### config.mk
export PLATFORM = asap7
export DESIGN_NAME = uart_rx
export DESIGN_NICKNAME = d
export VERILOG_FILES = /design/src/rtl/uart_pkg.sv /design/src/rtl/uart_sync2.sv /design/src/rtl/uart_rx.sv
export SDC_FILE = /design/constraint.sdc
export NUM_CORES = 1
export LEC_CHECK = 0
export ABC_AREA = 0
export BUFFER_PORTS_ARGS = -buffer_cell BUFx2_ASAP7_75t_R
export CORE_ASPECT_RATIO = 1.2
export CORE_MARGIN = 1.5
export CORE_UTILIZATION = 35
export CORNER = BC
export CTS_CLUSTER_SIZE = 40
export DETAILED_ROUTE_END_ITERATION = 10
export PLACE_DENSITY_LB_ADDON = 0.08
export SYNTH_ARGS = -nofsm -noshare
export SYNTH_HDL_FRONTEND = slang
export SYNTH_SLANG_ARGS = --single-unit
### constraint.sdc
# times in ps, capacitances in fF
create_clock -name BCLK -period 360 [get_ports BCLK]
set_input_delay 36 -clock BCLK [delete_from_list [all_inputs] [get_ports BCLK]]
set_output_delay 36 -clock BCLK [all_outputs]
set_load 3 [all_outputs]
### src/rtl/uart_pkg.sv
// UART shared definitions: frame state encoding (also used by the transmitter)
// and default frame geometry.
package uart_pkg;

    localparam int UART_OVERSAMPLE = 16;
    localparam int UART_DATA_WIDTH = 8;

    typedef enum logic [2:0] {
        IDLE   = 3'd0,
        START  = 3'd1,
        DATA   = 3'd2,
        PARITY = 3'd3,
        STOP   = 3'd4
    } uart_state_t;

    // Even parity check: data is zero-extended, which leaves the XOR unchanged.
    function automatic logic parity_mismatch(
        input logic [8:0] data,
        input logic       par
    );
        return ^{data, par};
    endfunction

endpackage

### src/rtl/uart_sync2.sv
// Two-flop synchronizer for the asynchronous serial input.
// Both stages reset to 1 so an idle line produces no spurious edge.
module uart_sync2 (
    input  logic i_clk,
    input  logic i_rst_n,
    input  logic i_d,
    output logic o_q
);

    logic r_meta;
    logic r_sync;

    always_ff @(posedge i_clk or negedge i_rst_n) begin
        if (!i_rst_n) begin
            r_meta <= 1'b1;
            r_sync <= 1'b1;
        end else begin
            r_meta <= i_d;
            r_sync <= r_meta;
        end
    end

    assign o_q = r_sync;

endmodule

### src/rtl/uart_rx.sv
// Oversampling UART receiver: start-bit glitch reject, LSB-first data, stop check.
// Define UART_PARITY_EN to add an even-parity bit after the data bits.
module uart_rx
    import uart_pkg::*;
#(
    parameter int OVERSAMPLE = UART_OVERSAMPLE,
    parameter int DATA_WIDTH = UART_DATA_WIDTH
) (
    input  logic                  BCLK,
    input  logic                  reset_n,
    input  logic                  rx,
    output logic [DATA_WIDTH-1:0] rx_dout,
    output logic                  rx_done_tk,
    output logic                  frame_err,
    output logic                  parity_err,
    output logic                  rx_busy
);

    localparam int CW = $clog2(OVERSAMPLE);
    localparam int BW = (DATA_WIDTH > 1) ? $clog2(DATA_WIDTH) : 1;

    localparam logic [CW-1:0] C_HALF = CW'(OVERSAMPLE / 2 - 1);
    localparam logic [CW-1:0] C_FULL = CW'(OVERSAMPLE - 1);
    localparam logic [BW-1:0] C_LAST = BW'(DATA_WIDTH - 1);

`ifdef UART_PARITY_EN
    localparam uart_state_t AFTER_DATA = PARITY;
`else
    localparam uart_state_t AFTER_DATA = STOP;
`endif

    uart_state_t           r_state;
    uart_state_t           w_next;
    logic                  w_rx_s;
    logic                  r_rx_prev;
    logic                  w_fall;
    logic [CW-1:0]         r_cnt;
    logic [BW-1:0]         r_bit_cnt;
    logic [DATA_WIDTH-1:0] r_shift;
    logic [DATA_WIDTH-1:0] r_dout;
    logic                  r_done;
    logic                  r_ferr;
    logic                  w_start_smp;
    logic                  w_data_smp;
    logic                  w_par_smp;
    logic                  w_stop_smp;
    logic                  w_last_bit;

    uart_sync2 u_sync (
        .i_clk   (BCLK),
        .i_rst_n (reset_n),
        .i_d     (rx),
        .o_q     (w_rx_s)
    );

    // Edge rather than level, so a line stuck low cannot restart a frame.
    assign w_fall = r_rx_prev & ~w_rx_s;

    always_ff @(posedge BCLK or negedge reset_n) begin
        if (!reset_n) begin
            r_state <= IDLE;
        end else begin
            r_state <= w_next;
        end
    end

    always_comb begin
        w_next = r_state;
        unique case (r_state)
            IDLE: begin
                if (w_fall) begin
                    w_next = START;
                end
            end
            START: begin
                if (w_start_smp) begin
                    w_next = w_rx_s ? IDLE : DATA;
                end
            end
            DATA: begin
                if (w_data_smp && w_last_bit) begin
                    w_next = AFTER_DATA;
                end
            end
            PARITY: begin
                if (w_par_smp) begin
                    w_next = STOP;
                end
            end
            STOP: begin
                if (w_stop_smp) begin
                    w_next = IDLE;
                end
            end
            default: begin
                w_next = IDLE;
            end
        endcase
    end

    always_comb begin
        w_start_smp = (r_state == START)  && (r_cnt == C_HALF);
        w_data_smp  = (r_state == DATA)   && (r_cnt == C_FULL);
        w_par_smp   = (r_state == PARITY) && (r_cnt == C_FULL);
        w_stop_smp  = (r_state == STOP)   && (r_cnt == C_FULL);
        w_last_bit  = (r_bit_cnt == C_LAST);
        rx_busy     = (r_state != IDLE);
    end

    always_ff @(posedge BCLK or negedge reset_n) begin
        if (!reset_n) begin
            r_rx_prev <= 1'b1;
            r_cnt     <= '0;
            r_bit_cnt <= '0;
            r_shift   <= '0;
            r_dout    <= '0;
            r_done    <= 1'b0;
            r_ferr    <= 1'b0;
        end else begin
            r_rx_prev <= w_rx_s;

            if ((r_state != w_next) || (r_state == IDLE)) begin
                r_cnt <= '0;
            end else begin
                r_cnt <= r_cnt + CW'(1);
            end

            if (r_state != DATA) begin
                r_bit_cnt <= '0;
            end else if (w_data_smp) begin
                r_bit_cnt <= r_bit_cnt + BW'(1);
            end

            if (w_data_smp) begin
                r_shift <= {w_rx_s, r_shift[DATA_WIDTH-1:1]};
            end

            // Data is delivered even with a bad stop bit; frame_err flags it.
            r_done <= w_stop_smp;
            if (w_stop_smp) begin
                r_dout <= r_shift;
                r_ferr <= ~w_rx_s;
            end
        end
    end

`ifdef UART_PARITY_EN
    logic r_par_bit;
    logic r_perr;

    always_ff @(posedge BCLK or negedge reset_n) begin
        if (!reset_n) begin
            r_par_bit <= 1'b0;
            r_perr    <= 1'b0;
        end else begin
            if (w_par_smp) begin
                r_par_bit <= w_rx_s;
            end
            if (w_stop_smp) begin
                r_perr <= parity_mismatch(9'(r_shift), r_par_bit);
            end
        end
    end

    assign parity_err = r_perr;
`else
    assign parity_err = 1'b0;
`endif

    assign rx_dout    = r_dout;
    assign rx_done_tk = r_done;
    assign frame_err  = r_ferr;

endmodule

==> results of run 1 <==
power breakdown:
part,internal (W),switching (W),total [W]
logic,0.0000443,0.0000355,0.0000799
registers,0.000105,0.0000246,0.000130
clock network,0.0000443,0.0000426,0.0000869
total,0.000194,0.000103,0.000296
synthesized netlist by cell type (all sizes together):
master | count | area, µm²
OR3 | 3 | 0.262
OR2 | 2 | 0.175
TIEHI | 1 | 0.0437
AND3 | 6 | 0.525
OAI21 | 2 | 0.233
XOR2 | 3 | 0.481
NAND2 | 5 | 0.437
AND2 | 17 | 1.49
AOI21 | 16 | 1.87
OR4 | 4 | 0.408
OA21 | 4 | 0.408
AND4 | 2 | 0.204
INV | 19 | 0.860
TIELO | 1 | 0.0437
AO32 | 1 | 0.117
OA211 | 2 | 0.233
AO33 | 1 | 0.146
AO21 | 3 | 0.262
DFFASRHQN | 31 | 11.8
BUF | 6 | 0.467
NOR2 | 1 | 0.0875
layer usage:
metal,up-vias,track usage
M1,477,-
M2,698,0.0724
M3,54,0.0839
M4,11,0.0175
M5,0,0.0132
M6,0,0
M7,-,0
kinds of logic (layout without fill, tap and decap cells):
group,after synthesis,count (layout),share of synthesized area
AND/OR/NAND/NOR,40,40,0.175
other,2,32,0.00427
flip-flops,31,31,0.573
buffers and inverters,25,41,0.0647
AO/OA/AOI/OAI,29,29,0.159
XOR/XNOR,3,3,0.0235
area by class of cell:
class                   instances  area (µm²)
clock buffers                   8       0.744
tie cells                      32        1.40
fillers                       288        31.6
well taps                      60        1.75
repair buffers                 14        1.02
multi-input cells              72        7.33
flip-flops and latches         31        11.8
inverters                      19       0.860
state kept, by name (all words and copies together), names as in the netlist:
name and count:
r_bit_cnt 3, rx_dout 8, r_rx_prev 1, r_state 3
r_cnt 4, u_sync.r_meta 1, u_sync.o_q 1, r_shift 8
rx_done_tk 1, frame_err 1
per-stage QoR:
step	worst slack (ps)	hold WS [ps]	area, µm²
2_1_floorplan	184	10.2	21.8
3_3_place_gp	143	31.7	24.0
3_5_place_dp	140	31.9	24.0
4_1_cts	135	7.13	24.9
5_1_grt	128	5.86	24.9
6_report	137	8.18	24.9
repair_timing:
action,4_1_cts,5_1_grt
hold buffers,1,0
endpoints found under the hold margin,1,0
gates resized for setup,0,0
setup buffers,0,0
critical path: stages, from the launching register on:
cell	delay (ps)
DFFASRHQNx1	57
OR4x1	57
OR4x1	56
AND2x2	27
AOI21x1	9
worst paths after layout:
kind | cells past startpoint | slack (ps) | to | from
max | 4 | 137 | rx_dout[4] | r_cnt[0]
min | 2 | 8 | u_sync.r_meta | rx
max reg2reg | 4 | 137 | rx_dout[4] | r_cnt[0]
min reg2reg | 1 | 32 | u_sync.o_q | u_sync.r_meta
max in group asynchronous | 1 | 298 | r_rx_prev | reset_n
min in group asynchronous | 1 | 14 | rx_dout[5] | reset_n
layout by cell type, fill, tap and decap left out:
master / synthesis / routed
OR4x1: 4 / 4
OAI21x1: 2 / 2
AO33x2: 1 / 1
AND2x2: 17 / 17
OA211x2: 2 / 2
AOI21x1: 16 / 16
OR2x2: 2 / 2
AND3x1: 6 / 6
BUFx2: 4 / 21
OR3x1: 3 / 3
TIEHIx1: 1 / 31
INVx1: 18 / 18
AO32x1: 1 / 1
NAND2x1: 5 / 5
BUFx12: 0 / 1
NOR2x1: 1 / 1
OA21x2: 4 / 4
AO21x1: 3 / 3
XOR2x2: 3 / 3
DFFASRHQNx1: 31 / 31
INVx3: 1 / 1
AND4x1: 2 / 2
TIELOx1: 1 / 1
==> results.ini, run 1 <==
[synth]
yosysWarnings = 1
syn_area_per_cell_um2 = 0.158
ys_seq_area_frac = 0.573
ys_seq_elements = 31
synth_cell_types = 23
synth_cells = 130
syn_area_um2 = 20.5

[finish]
antennaDiodeCount = 0
utilization = 0.441
nets = 178
areaGrowthSynthToFinish_pct = 21.3
finalNonFillerCells = 236
drive_above_1_share = 0.295

[critical_path]
cp.arrival_ps = 246
path_class = reg -> reg
worstSetupStartpointType = flip-flop
path_max_fanout = 13
critPathRequiredTime_ps = 383
end_kind = flip-flop

[detailed_routing]
m2Wirelength_um = 108
viasPerCell = 5.25
drtIter0Drc = 50
routedWlPerCell_um = 1.35
via_count = 1240
routed_wl_um = 318
drtAntennaViolNets = 0
drc = 0
top_layer_used = M5
dr_wl_m3_um = 174
dr.pass1.iters = 2
m4WireLength_um = 28

[timing]
drv_slew = 0
slew_headroom = 0.675
setup_viol = 0
fmax_mhz = 4480
fin_tns_setup_ps = 0
period_needed_ps = 223
worst_pin_slew_ps = 104
fin_skew_ps = 2.65
finalCritPeriodShare = 0.620
hold_viol = 0
rsz0062_at_grt = false

[placed_design]
place_congestion = 0.509
placement.io_buffers = 13
place_inst = 227
dpl.hpwl_um = 235

[die]
core_um2 = 56.4
initial_core_util = 0.363
dieArea_um2 = 114
die_w_um = 9.99
num_io_pins = 15
die_y_um = 11.4
rows = 30

[hold_path]
min_path_type = in -> reg

[global_route]
grt.total_usage = 0.0385
grt_pass1_wl_um = 550
first_global_vias = 1247
gr-total-overflow = 0
grt_max_degree = 32

[run_status]
outcome = completed

[run]
maxCapViolCount = 0

[cts]
clkSinkCount = 31
clock_latency_ps = 36
clk_path_buf_depth = 2
path_clk_slew_ps = 21
htreeDepth = 2
cts_tree = done
cts_buffers = 5
cts_root_buf = BUFx2

[power]
vdd.ir_drop.worst_mv = 3.06
power_w = 0.000296
leakagePower_nw = 10.5
powerDensity_mw_per_mm2 = 11900

(Power assumes the default switching activity.)
==> run 2, diff against run 1 <==
Settings changed: ABC_AREA 0 to 1.
Clock period 360 ps to 180 ps, I/O delays scaled along.
==> run 2 against run 1 <==
Compared with the run above: via count increased by 8.2%; clock power grew 130%; critical path depth is 3 higher; synthesized area is 8.4% higher; fmax up 30%; critical endpoint is now r_cnt[0]; largest cell class unchanged.
==> results.ini, run 2 <==
[detailed_routing]
dr_wl_m3_um = 184
drtAntennaViolNets = 0
dr.pass1.iters = 2
routed_wl_um = 351
m2Wirelength_um = 141
drc = 0
routedWlPerCell_um = 1.30
drtIter0Drc = 23
viasPerCell = 4.97
m4WireLength_um = 13
via_count = 1342

[critical_path]
path_class = reg -> reg
path_max_fanout = 7
crit_path_top_delay_cell = DFFASRHQNx1
worstSetupStartpointType = flip-flop
critPathRequiredTime_ps = 214
max_stage_delay_ps = 54
cp.arrival_ps = 206
path_cells = NOR2x2 -> NAND2x2 -> NOR2x1 -> NOR2x1 -> OAI21x1 -> NAND2x2 -> NOR3x1
end_kind = flip-flop

[die]
num_io_pins = 15
core_um2 = 60.6
rows = 31
die_y_um = 11.7
die_w_um = 10.3
dieArea_um2 = 120
initial_core_util = 0.367

[synth]
syn_area_um2 = 22.2
yosysTopAreaCellShare = 0.529
yosysWarnings = 1
ys.flop_type = DFFASRHQNx1
syn_area_per_cell_um2 = 0.154
ys_seq_area_frac = 0.529
ys_seq_elements = 31
async_reset_ff_frac = 1.00
synth.area.top_cells = DFFASRHQNx1, NOR2x1, AO21x1, OAI21x1, INVx1
ys_top_cells_by_count = DFFASRHQNx1, NOR2x1, INVx1
synth_largest_area_cell = DFFASRHQNx1
yosysMostFrequentCell = DFFASRHQNx1
synth_cells = 144
synth_cell_types = 28

[timing]
drv_slew = 0
fin_tns_setup_ps = 0
period_needed_ps = 172
fin_skew_ps = 3.89
rsz0062_at_grt = false
hold_viol = 0
finalCritPeriodShare = 0.958
hold_ws_ps = 6.71
slew_headroom = 0.813
fmax_mhz = 5800
worst_pin_slew_ps = 59.8
setup_viol = 0

[global_route]
grt.busiest_layer = M3
gr-usage-m2 = 0.0771
grtUsagem4 = 0.0160
globalRoutem3Util = 0.0804
first_global_vias = 1326
grt_pass1_wl_um = 602
grt_max_degree = 17
gr-total-overflow = 0
grt.total_usage = 0.0387

[cts]
clk_path_buf_depth = 2
cts_buffers = 5
clkSinkCount = 31
clock_latency_ps = 38
cts_tree = done
htreeDepth = 2
cts_root_buf = BUFx2
path_clk_slew_ps = 24

[hold_path]
min_path_type = in -> async

[finish]
drive_above_1_share = 0.274
antennaDiodeCount = 0
areaGrowthSynthToFinish_pct = 26.7
nets = 210
final_cell_mix = DFFASRHQNx1, TIEHIx1, NOR2x1

[power]
powerDensity_mw_per_mm2 = 23700
pwr-share-clk = 0.294
leakagePower_nw = 12.7
internal-power_w = 0.000416
power_w = 0.000667
p_sw_frac = 0.376
vdd.ir_drop.worst_mv = 4.83
pwr-share-comb = 0.366
seqPwrFrac = 0.340
p_switching_w = 0.000251

[run]
maxCapViolCount = 0

[placed_design]
place_congestion = 0.499
placement.io_buffers = 13
dpl.hpwl_um = 267

[run_status]
outcome = completed

run 2: cell families after synthesis:
family | Yosys count | synth area share
simple gates | 43 | 0.205
other cells | 2 | 0.00394
xor+xnor | 2 | 0.0144
compound gates | 36 | 0.169
flops | 31 | 0.529
buf+inv | 30 | 0.0794
run 2: power by group through the flow:
| stage | Combinational, W | Sequential, W | Clock, W |
|---|---|---|---|
| after floorplan | 0.000185 | 0.000230 | 0 |
| after global placement | 0.000200 | 0.000232 | 0 |
| after detailed placement | 0.000200 | 0.000233 | 0 |
| after CTS | 0.000210 | 0.000228 | 0.000198 |
| after global routing | 0.000256 | 0.000229 | 0.000207 |
| final | 0.000244 | 0.000227 | 0.000196 |
run 2: path summary, 6_finish.rpt:
path | startpoint | to | slack, ps | depth (start not counted)
setup reg to reg | r_cnt[0] | r_cnt[0] | 8 | 7
setup / recovery | r_cnt[0] | r_cnt[0] | 8 | 7
hold reg to reg | u_sync.r_meta | u_sync.o_q | 32 | 1
hold / removal | reset_n | r_shift[5] | 7 | 3
min in group BCLK | rx | u_sync.r_meta | 14 | 4
max in group asynchronous | reset_n | r_cnt[3] | 125 | 4
run 2: routing by layer:
| metal | share of wire | vias to the layer above |
|---|---|---|
| M1 | - | 542 |
| M2 | 0.40 | 751 |
| M3 | 0.52 | 35 |
| M4 | 0.037 | 14 |
| M5 | 0.031 | 0 |
| M6 | 0 | 0 |
| M7 | 0 | - |
run 2: cell type report:
| class | instances | area [µm²] |
|---|---|---|
| clock buffers | 7 | 0.773 |
| multi-input cells | 81 | 8.68 |
| fillers | 334 | 32.4 |
| inverters | 26 | 1.25 |
| repair buffers | 30 | 2.42 |
| flip-flops and latches | 31 | 11.8 |
| clock inverters | 1 | 0.0729 |
| well taps | 62 | 1.81 |
| tie cells | 32 | 1.40 |
run 2: per-stage QoR:
| stage | util | instances | worst slack (ps) | cell area, µm² |
|---|---|---|---|---|
| 4_1_cts | 0.456 | 264 | 1.26 | 27.6 |
| 5_1_grt | 0.465 | 270 | 0.711 | 28.2 |
| 6_report | 0.465 | 270 | 7.65 | 28.2 |
| 3_3_place_gp | 0.432 | 249 | 9.18 | 26.2 |
| 3_5_place_dp | 0.432 | 249 | 6.42 | 26.2 |
| 2_1_floorplan | - | 174 | 5.84 | 23.6 |
run 2: repair_timing:
action / 4_1_cts / 5_1_grt
gates cloned: 0 / 0
setup buffers: 2 / 5
gates resized for setup: 1 / 2
hold buffers: 5 / 1
endpoints found under the setup margin: 1 / 11
endpoints found under the hold margin: 21 / 1
run 2: worst max-delay path: cells and delay by family (launching register included):
| kind | cells | cell delay (ps) |
|---|---|---|
| AND/OR/NAND/NOR | 6 | 99 |
| AO/OA/AOI/OAI | 1 | 12 |
| flip-flops | 1 | 54 |
